`config.mk`:
```
export PLATFORM = asap7
export DESIGN_NAME = com_fifo_fwft_flat
export DESIGN_NICKNAME = d
export VERILOG_FILES = /design/src/rtl/com_fifo_fwft_pkg.sv /design/src/rtl/com_fifo_fwft_if.sv /design/src/rtl/com_tpram_reg.sv /design/src/rtl/com_fifo_fwft.sv /design/src/flat_wrapper.sv
export SDC_FILE = /design/constraint.sdc
export NUM_CORES = 2
export LEC_CHECK = 0
export BUFFER_PORTS_ARGS = -buffer_cell BUFx2_ASAP7_75t_R
export CAP_MARGIN = 20
export CORE_MARGIN = 1.5
export CORE_UTILIZATION = 45
export CORNER = BC
export DETAILED_ROUTE_END_ITERATION = 16
export PLACE_DENSITY = 0.73
export SLEW_MARGIN = 30
export SYNTH_ARGS = -nofsm -noshare
export SYNTH_HDL_FRONTEND = slang
export SYNTH_SLANG_ARGS = --single-unit
```
`constraint.sdc`:
```
# times in ps, capacitances in fF
create_clock -name clk -period 320 [get_ports clk]
set_input_delay 16 -clock clk [delete_from_list [all_inputs] [get_ports clk]]
set_output_delay 16 -clock clk [all_outputs]
set_load 5 [all_outputs]
```
`src/rtl/com_fifo_fwft_pkg.sv`:
```
// Shared helpers for the com_fifo_fwft buffer: occupancy width and
// wrap-bit pointer distance.
package com_fifo_fwft_pkg;

  // Occupancy counter covers RAM + in-flight read + 2-entry output stage.
  function automatic int cnt_width(input int depth);
    return $clog2(depth + 3);
  endfunction

  // Distance between two wrap-bit pointers of width ptr_w.
  function automatic logic [31:0] ptr_diff(input logic [31:0] wr,
                                           input logic [31:0] rd,
                                           input int unsigned ptr_w);
    return (wr - rd) & ((32'd1 << ptr_w) - 32'd1);
  endfunction

endpackage

```
`src/rtl/com_fifo_fwft_if.sv`:
```
// Valid/ready bus of com_fifo_fwft: write side (s_*), head side (m_*),
// flush and occupancy status.
interface com_fifo_fwft_if
  import com_fifo_fwft_pkg::*;
#(
  parameter int DATA_W = 32,
  parameter int DEPTH  = 64
);
  localparam int CNT_W = cnt_width(DEPTH);

  logic              flush;
  logic              s_valid;
  logic              s_ready;
  logic [DATA_W-1:0] s_data;
  logic              m_valid;
  logic              m_ready;
  logic [DATA_W-1:0] m_data;
  logic [CNT_W-1:0]  count;
  logic              almost_full;
  logic              almost_empty;

  modport master (
    output flush, s_valid, s_data, m_ready,
    input  s_ready, m_valid, m_data, count, almost_full, almost_empty
  );

  modport slave (
    input  flush, s_valid, s_data, m_ready,
    output s_ready, m_valid, m_data, count, almost_full, almost_empty
  );
endinterface

```
`src/rtl/com_tpram_reg.sv`:
```
// Simple two-port RAM: strobed synchronous write, registered read
// (one cycle latency). Storage is not reset.
module com_tpram_reg #(
  parameter int DATA_W = 32,
  parameter int DEPTH  = 64,
  parameter int STRB_W = 1
)(
  input  logic                     i_wr_clk,
  input  logic [STRB_W-1:0]        i_wr_en,
  input  logic [$clog2(DEPTH)-1:0] i_wr_addr,
  input  logic [DATA_W-1:0]        i_wr_data,
  input  logic                     i_rd_clk,
  input  logic                     i_rd_en,
  input  logic [$clog2(DEPTH)-1:0] i_rd_addr,
  output logic [DATA_W-1:0]        o_rd_data
);
  localparam int LANE_W = DATA_W / STRB_W;

  for (genvar g = 0; g < STRB_W; g++) begin : g_lane
    logic [LANE_W-1:0] r_mem [DEPTH];
    logic [LANE_W-1:0] r_q;

    always_ff @(posedge i_wr_clk)
      if (i_wr_en[g]) r_mem[i_wr_addr] <= i_wr_data[g*LANE_W +: LANE_W];

    always_ff @(posedge i_rd_clk)
      if (i_rd_en) r_q <= r_mem[i_rd_addr];

    assign o_rd_data[g*LANE_W +: LANE_W] = r_q;
  end
endmodule

```
`src/rtl/com_fifo_fwft.sv`:
```
// First-word-fall-through FIFO: RAM body plus a 2-entry prefetch stage that
// hides the RAM read latency. Capacity DEPTH+2.
module com_fifo_fwft
  import com_fifo_fwft_pkg::*;
#(
  parameter int DATA_W = 32,
  parameter int DEPTH  = 64,
  parameter int AF_LVL = DEPTH - 2,
  parameter int AE_LVL = 2
)(
  input  logic           clk,
  input  logic           rst_n,
  com_fifo_fwft_if.slave bus
);
  localparam int ADDR_W = $clog2(DEPTH);
  localparam int PTR_W  = ADDR_W + 1;
  localparam int CNT_W  = cnt_width(DEPTH);

  logic [PTR_W-1:0]  r_wr_ptr, r_rd_ptr, w_ram_cnt;
  logic              w_full, w_push, w_pop, w_rd, w_m_valid, w_head_ram;
  logic [1:0]        r_out_cnt, w_k;
  logic [2:0]        w_occ;
  logic              r_inflight;
  logic [DATA_W-1:0] r_slot0, r_slot1, w_slot0_nxt, w_slot1_nxt, w_rd_data;
  logic [CNT_W-1:0]  r_count;

  assign w_ram_cnt = PTR_W'(ptr_diff(32'(r_wr_ptr), 32'(r_rd_ptr), PTR_W));
  assign w_full    = (w_ram_cnt == PTR_W'(DEPTH));

  // The read landing in the RAM output register acts as the head whenever
  // the output stage is empty, which gives the two-cycle write-to-valid path.
  assign w_head_ram = (r_out_cnt == 2'd0) && r_inflight;
  assign w_m_valid  = (r_out_cnt != 2'd0) || r_inflight;

  assign w_push = bus.s_valid && !w_full && !bus.flush;
  assign w_pop  = w_m_valid && bus.m_ready && !bus.flush;

  // Entries owned by the output side after this cycle's pop.
  assign w_occ = {1'b0, r_out_cnt} + {2'b0, r_inflight} - {2'b0, w_pop};
  assign w_rd  = (w_ram_cnt != '0) && (w_occ < 3'd2) && !bus.flush;

  com_tpram_reg #(
    .DATA_W (DATA_W),
    .DEPTH  (DEPTH),
    .STRB_W (1)
  ) u_ram (
    .i_wr_clk  (clk),
    .i_wr_en   (w_push),
    .i_wr_addr (r_wr_ptr[ADDR_W-1:0]),
    .i_wr_data (bus.s_data),
    .i_rd_clk  (clk),
    .i_rd_en   (w_rd),
    .i_rd_addr (r_rd_ptr[ADDR_W-1:0]),
    .o_rd_data (w_rd_data)
  );

  always_ff @(posedge clk or negedge rst_n) begin
    if (!rst_n) begin
      r_wr_ptr <= '0;
      r_rd_ptr <= '0;
    end else if (bus.flush) begin
      r_wr_ptr <= '0;
      r_rd_ptr <= '0;
    end else begin
      if (w_push) r_wr_ptr <= r_wr_ptr + PTR_W'(1);
      if (w_rd)   r_rd_ptr <= r_rd_ptr + PTR_W'(1);
    end
  end

  // Shift on pop, then drop the arriving read into the first free slot,
  // unless that read was itself consumed straight from the RAM register.
  always_comb begin
    w_slot0_nxt = r_slot0;
    w_slot1_nxt = r_slot1;
    w_k         = r_out_cnt;
    if (w_pop && r_out_cnt != 2'd0) begin
      w_slot0_nxt = r_slot1;
      w_k         = r_out_cnt - 2'd1;
    end
    if (r_inflight && !(w_pop && w_head_ram)) begin
      if (w_k == 2'd0) w_slot0_nxt = w_rd_data;
      else             w_slot1_nxt = w_rd_data;
    end
  end

  always_ff @(posedge clk or negedge rst_n) begin
    if (!rst_n) begin
      r_out_cnt  <= '0;
      r_inflight <= 1'b0;
      r_slot0    <= '0;
      r_slot1    <= '0;
    end else if (bus.flush) begin
      r_out_cnt  <= '0;
      r_inflight <= 1'b0;
      r_slot0    <= '0;
      r_slot1    <= '0;
    end else begin
      r_out_cnt  <= w_occ[1:0];
      r_inflight <= w_rd;
      r_slot0    <= w_slot0_nxt;
      r_slot1    <= w_slot1_nxt;
    end
  end

  always_ff @(posedge clk or negedge rst_n) begin
    if (!rst_n)                r_count <= '0;
    else if (bus.flush)        r_count <= '0;
    else if (w_push && !w_pop) r_count <= r_count + CNT_W'(1);
    else if (!w_push && w_pop) r_count <= r_count - CNT_W'(1);
  end

  assign bus.s_ready      = !w_full;
  assign bus.m_valid      = w_m_valid;
  assign bus.m_data       = w_head_ram ? w_rd_data : r_slot0;
  assign bus.count        = r_count;
  assign bus.almost_full  = (r_count >= CNT_W'(AF_LVL));
  assign bus.almost_empty = (r_count <= CNT_W'(AE_LVL));

  a_no_collision: assert property (@(posedge clk) disable iff (!rst_n)
    !(w_push && w_rd && (r_wr_ptr[ADDR_W-1:0] == r_rd_ptr[ADDR_W-1:0])));

  a_head_stable: assert property (@(posedge clk) disable iff (!rst_n)
    (bus.m_valid && !bus.m_ready && !bus.flush) |=> $stable(bus.m_data));

endmodule
```
`src/flat_wrapper.sv`:
```
// flat-port wrapper written by rule: the top's interface ports become plain ports
module com_fifo_fwft_flat import com_fifo_fwft_pkg::*;
#(
  parameter int DATA_W = 32,
  parameter int DEPTH  = 64,
  parameter int AF_LVL = DEPTH - 2,
  parameter int AE_LVL = 2
)
  (clk, rst_n, bus_flush, bus_s_valid, bus_s_data, bus_m_ready, bus_s_ready, bus_m_valid, bus_m_data, bus_count, bus_almost_full, bus_almost_empty);
  com_fifo_fwft_if #(.DATA_W(DATA_W), .DEPTH(DEPTH)) bus_i ();
  input  logic clk;
  input  logic rst_n;
  input wire logic [$bits(bus_i.flush)-1:0] bus_flush;
  input wire logic [$bits(bus_i.s_valid)-1:0] bus_s_valid;
  input wire logic [$bits(bus_i.s_data)-1:0] bus_s_data;
  input wire logic [$bits(bus_i.m_ready)-1:0] bus_m_ready;
  output wire logic [$bits(bus_i.s_ready)-1:0] bus_s_ready;
  output wire logic [$bits(bus_i.m_valid)-1:0] bus_m_valid;
  output wire logic [$bits(bus_i.m_data)-1:0] bus_m_data;
  output wire logic [$bits(bus_i.count)-1:0] bus_count;
  output wire logic [$bits(bus_i.almost_full)-1:0] bus_almost_full;
  output wire logic [$bits(bus_i.almost_empty)-1:0] bus_almost_empty;
  assign bus_i.flush = bus_flush;
  assign bus_i.s_valid = bus_s_valid;
  assign bus_i.s_data = bus_s_data;
  assign bus_i.m_ready = bus_m_ready;
  assign bus_s_ready = bus_i.s_ready;
  assign bus_m_valid = bus_i.m_valid;
  assign bus_m_data = bus_i.m_data;
  assign bus_count = bus_i.count;
  assign bus_almost_full = bus_i.almost_full;
  assign bus_almost_empty = bus_i.almost_empty;
  com_fifo_fwft #(.DATA_W(DATA_W), .DEPTH(DEPTH), .AF_LVL(AF_LVL), .AE_LVL(AE_LVL)) u_core (.clk(clk), .rst_n(rst_n), .bus(bus_i));
endmodule
```
==> results.md <==
- Crit path cell chain: BUFx6f, BUFx12f, BUFx12f, BUFx12f, NAND2x1, OA211x2, OR3x1, AND3x1, OA33x2, AO21x1, OA21x2
- Critical Path Sink: u_core.u_ram.o_rd_data[8]$_DFFE_PP_
- RSZ-0062 raised after global routing: yes
- Yosys reg bits: 2168
- Die Ht: 60.6 um
- Die Area: 3670 um^2
- Post-Place Worst Slack: -20.9 ps
- Critical path depth: 11
- CP bufs+invs: 4
- Root Buffer: BUFx16f
- Max Clock Skew: 12.7 ps
- DRT Wirelength: 37.2 mm
- Capturing point of the worst reg2reg path: u_core.u_ram.o_rd_data[8]$_DFFE_PP_
- Grt ovf: 0
- VDD IR max: 8.85 mV
- Final hold vios: 0
- N_diodes: 0
- Final ANT Viol Nets: 0
- First-pass GRT wire length: 53.1 mm
- Failing checks: negative setup slack
- FF-to-FF Start: u_core.r_rd_ptr[0]$_DFFE_PN0P_
- Max-slew violation count: 0
- Most used cell, CP: BUFx12f
- Pwr dens: 19900 nW/um^2
- Largest net degree at the start of global routing: 126
- GR Util All Layers: 11.6%
- PortBufs: 79
- DIE WIDTH: 60.6 um
- PnR Total Power: 0.0316 W
- Leakage Power: 1110 nW
- R2R cell count: 11
- Fraction of layout cells with a size suffix above 1: 25.9%
- Fmax: 2.95 GHz
- Post-DP HPWL: 23.9 mm
- Final min period: 339 ps
- M4 Wirelength: 4.92 mm
- Status: complete, but fails checks
- R2R setup slack: -19 ps
- Drt drc: 0
- H-Tree Depth: 3
- 1st-pass router iterations: 5
- Slowest cell on crit path: DFFASRHQNx1
- Final Cycle Share: 106%
- Crit path kind: reg -> reg
- Highest metal used: M6
- Seq/Total Area, Yosys: 42.8%
- Core area: 3290 um^2
- Primary FF master, synth: DFFHQNx1
- Final core utilization: 48.3%
- Final GP Congestion: 0.595
- YS warnings: 1
- Final #Nets: 12000
- Area Overhead vs Synth: 6.57%
- Crit-path leading delay family: compound AO/OA/AOI/OAI gates
- Final TNS setup: -229 ps
- 1st-iter DRT viols: 2506
- Row count: 212
- Worst-skew pair later-pin latency: 96 ps
- Number of global-route vias before repair: 86700
- Setup Viol. Count Final: 47
- IO Count: 80
- DR WL/cell: 2.94 um
- Syn Inst Count: 12000
- Max Cap Viol: 0
- M3 wire len: 17.9 mm
- Fraction of registers with async set/reset: 4.06%
- FILL cells: 15800
- Crit. Startpoint: u_core.r_rd_ptr[0]$_DFFE_PN0P_
- Rel. slew slack: 33.6%
- Clock Path Buffers: 3
- Largest fanout on the critical path: 30
- Number of CTS-inserted buffers: 107
- Critical Path End Type: flop
- Setup crit start kind: flop
- Via count: 104000
- Via-per-instance ratio: 8.23
- Synthesized area: 1490 um^2
- Clk pin slew, worst setup/hold paths: 25 ps
- Hold Path Class: in -> reg
- Initial Util: 45.3%
- CTS tree: built
- CP required: 406 ps
- Worst slew pin tran: 212 ps
- Mean post-synth cell area: 0.125 um^2
- Clk sinks: 2168
- CP peak stage delay: 50 ps
- Final setup margin: -18.8 ps
- WL M2: 13.6 mm
- Critical path arrival: 425 ps
- Hold_ws: 20.3 ps
- Synth unique cells: 46
==> tightest hold or removal path, delay by kind of cell <==
family	cells	cell delay, ps
AO/OA/AOI/OAI	1	29
buffers and inverters	4	70
==> repair_timing <==
action | 4_1_cts | 5_1_grt
hold endpoints to repair | 2015 | 0
gates resized for setup | 38 | 98
hold buffers | 190 | 0
setup buffers | 14 | 34
endpoints found under the setup margin | 1465 | 351
pin swaps | 3 | 40
gates cloned | 1 | 9
==> worst min-delay path by stage <==
stage                   startpoint                                        endpoint  slack [ps]  cells past startpoint
floorplan                    rst_n                 u_core.bus.count[0]$_DFFE_PN0P_        -0.9                      0
global placement       bus_m_ready                   u_core.r_out_cnt[1]$_DFF_PN0_          33                      2
detailed placement     bus_m_ready                   u_core.r_out_cnt[1]$_DFF_PN0_          33                      2
CTS                  bus_s_data[1]   u_core.u_ram.g_lane[0].r_mem[24][1]$_DFFE_PP_         0.7                      5
global route        bus_s_data[28]  u_core.u_ram.g_lane[0].r_mem[18][28]$_DFFE_PP_          15                      7
finish               bus_s_data[9]   u_core.u_ram.g_lane[0].r_mem[23][9]$_DFFE_PP_          20                      5
==> logic make-up (layout without fill, tap and decap cells) <==
group / Yosys count / count (layout) / synth area share, %
adder cells (fa/ha/maj): 1 / 1 / 0.00879
AND/OR/NAND/NOR: 4133 / 4134 / 24.4
buffers and inverters: 2258 / 2238 / 9.54
flip-flops: 2168 / 2168 / 42.8
other: 1 / 88 / 0.00293
XOR/XNOR: 19 / 19 / 0.204
AO/OA/AOI/OAI: 3387 / 3387 / 23.0
==> through the flow <==
step	area (um^2)	instances
final	1590	12700
after global routing	1590	12700
after CTS	1580	12600
after detailed placement	1500	12200
after global placement	1500	12200
after floorplan	1500	12100
==> registers in the layout, indices dropped and copies added, names as in the netlist <==
signal                     count
u_core.bus.count               7
u_core.u_ram.g_lane.r_mem   2048
u_core.r_wr_ptr                7
u_core.r_inflight              1
u_core.u_ram.o_rd_data        32
u_core.r_out_cnt               2
u_core.r_slot1                32
u_core.r_slot0                32
u_core.r_rd_ptr                7
==> final cells by class <==
| class | instances | area [um^2] | share of cell area [%] |
|---|---|---|---|
| clock buffer | 161 | 60.6 | 3.81 |
| clock inverter | 40 | 4.80 | 0.301 |
| inverter | 1104 | 48.6 | 3.05 |
| multi-input combinational | 7541 | 713 | 44.8 |
| sequential | 2168 | 640 | 40.2 |
| tap | 638 | 18.6 | 1.17 |
| tie | 88 | 3.85 | 0.242 |
| timing repair buffer | 933 | 102 | 6.41 |
==> power breakdown <==
group,total [W],switching [W],internal [W]
sequential,0.0116,0.000556,0.0110
clock,0.00958,0.00380,0.00578
combinational,0.0104,0.00515,0.00529
total,0.0316,0.00951,0.0221
==> cells in the final DEF (no fill, tap or decap), types with 276 or more instances in the layout <==
cell	n
AND3x1	292
AO21x1	1512
BUFx2	276
BUFx3	332
DFFHQNx1	2080
INVx1	1098
NAND2x1	1690
NOR2x1	1414
OA211x2	1054
OA21x2	705
OR3x1	587
==> cells in the mapped netlist, types with 2 or more instances <==
master          n  share of area, %
DFFHQNx1     2080                41
NAND2x1      1700                10
AO21x1       1521               8.9
NOR2x1       1418               8.3
INVx1        1100               3.2
OA211x2      1054               8.2
BUFx2         922               4.5
OA21x2        705               4.8
OR3x1         588               3.4
AND3x1        303               1.8
BUFx3         137              0.80
DFFASRHQNx1    88               2.2
BUFx6f         73              0.71
AND2x2         51              0.30
OA33x2         42              0.41
OAI22x1        34              0.33
NOR2x2         21              0.21
OR2x2          17              0.10
XNOR2x2        14              0.15
BUFx12f        12              0.21
OAI21x1        12             0.094
BUFx4f         10             0.078
OR4x1          10             0.068
AND4x1          7             0.048
OR5x1           6             0.047
NAND2x2         5             0.049
XOR2x2          5             0.054
AO211x2         3             0.047
AO31x2          3             0.047
AO32x1          3             0.023
INVx2           3             0.012
AOI211x1        2             0.023
AOI21x1         2             0.016
AOI22x1         2             0.020
NAND3x1         2             0.021
OA31x2          2             0.029
==> layer usage <==
metal,vias to the layer above,track usage [%]
M6,0,0
M3,6763,23.5
M5,12,1.86
M2,57900,28.2
M7,-,0
M4,458,2.64
M1,39200,-
Power figures use the tool's default switching activity.
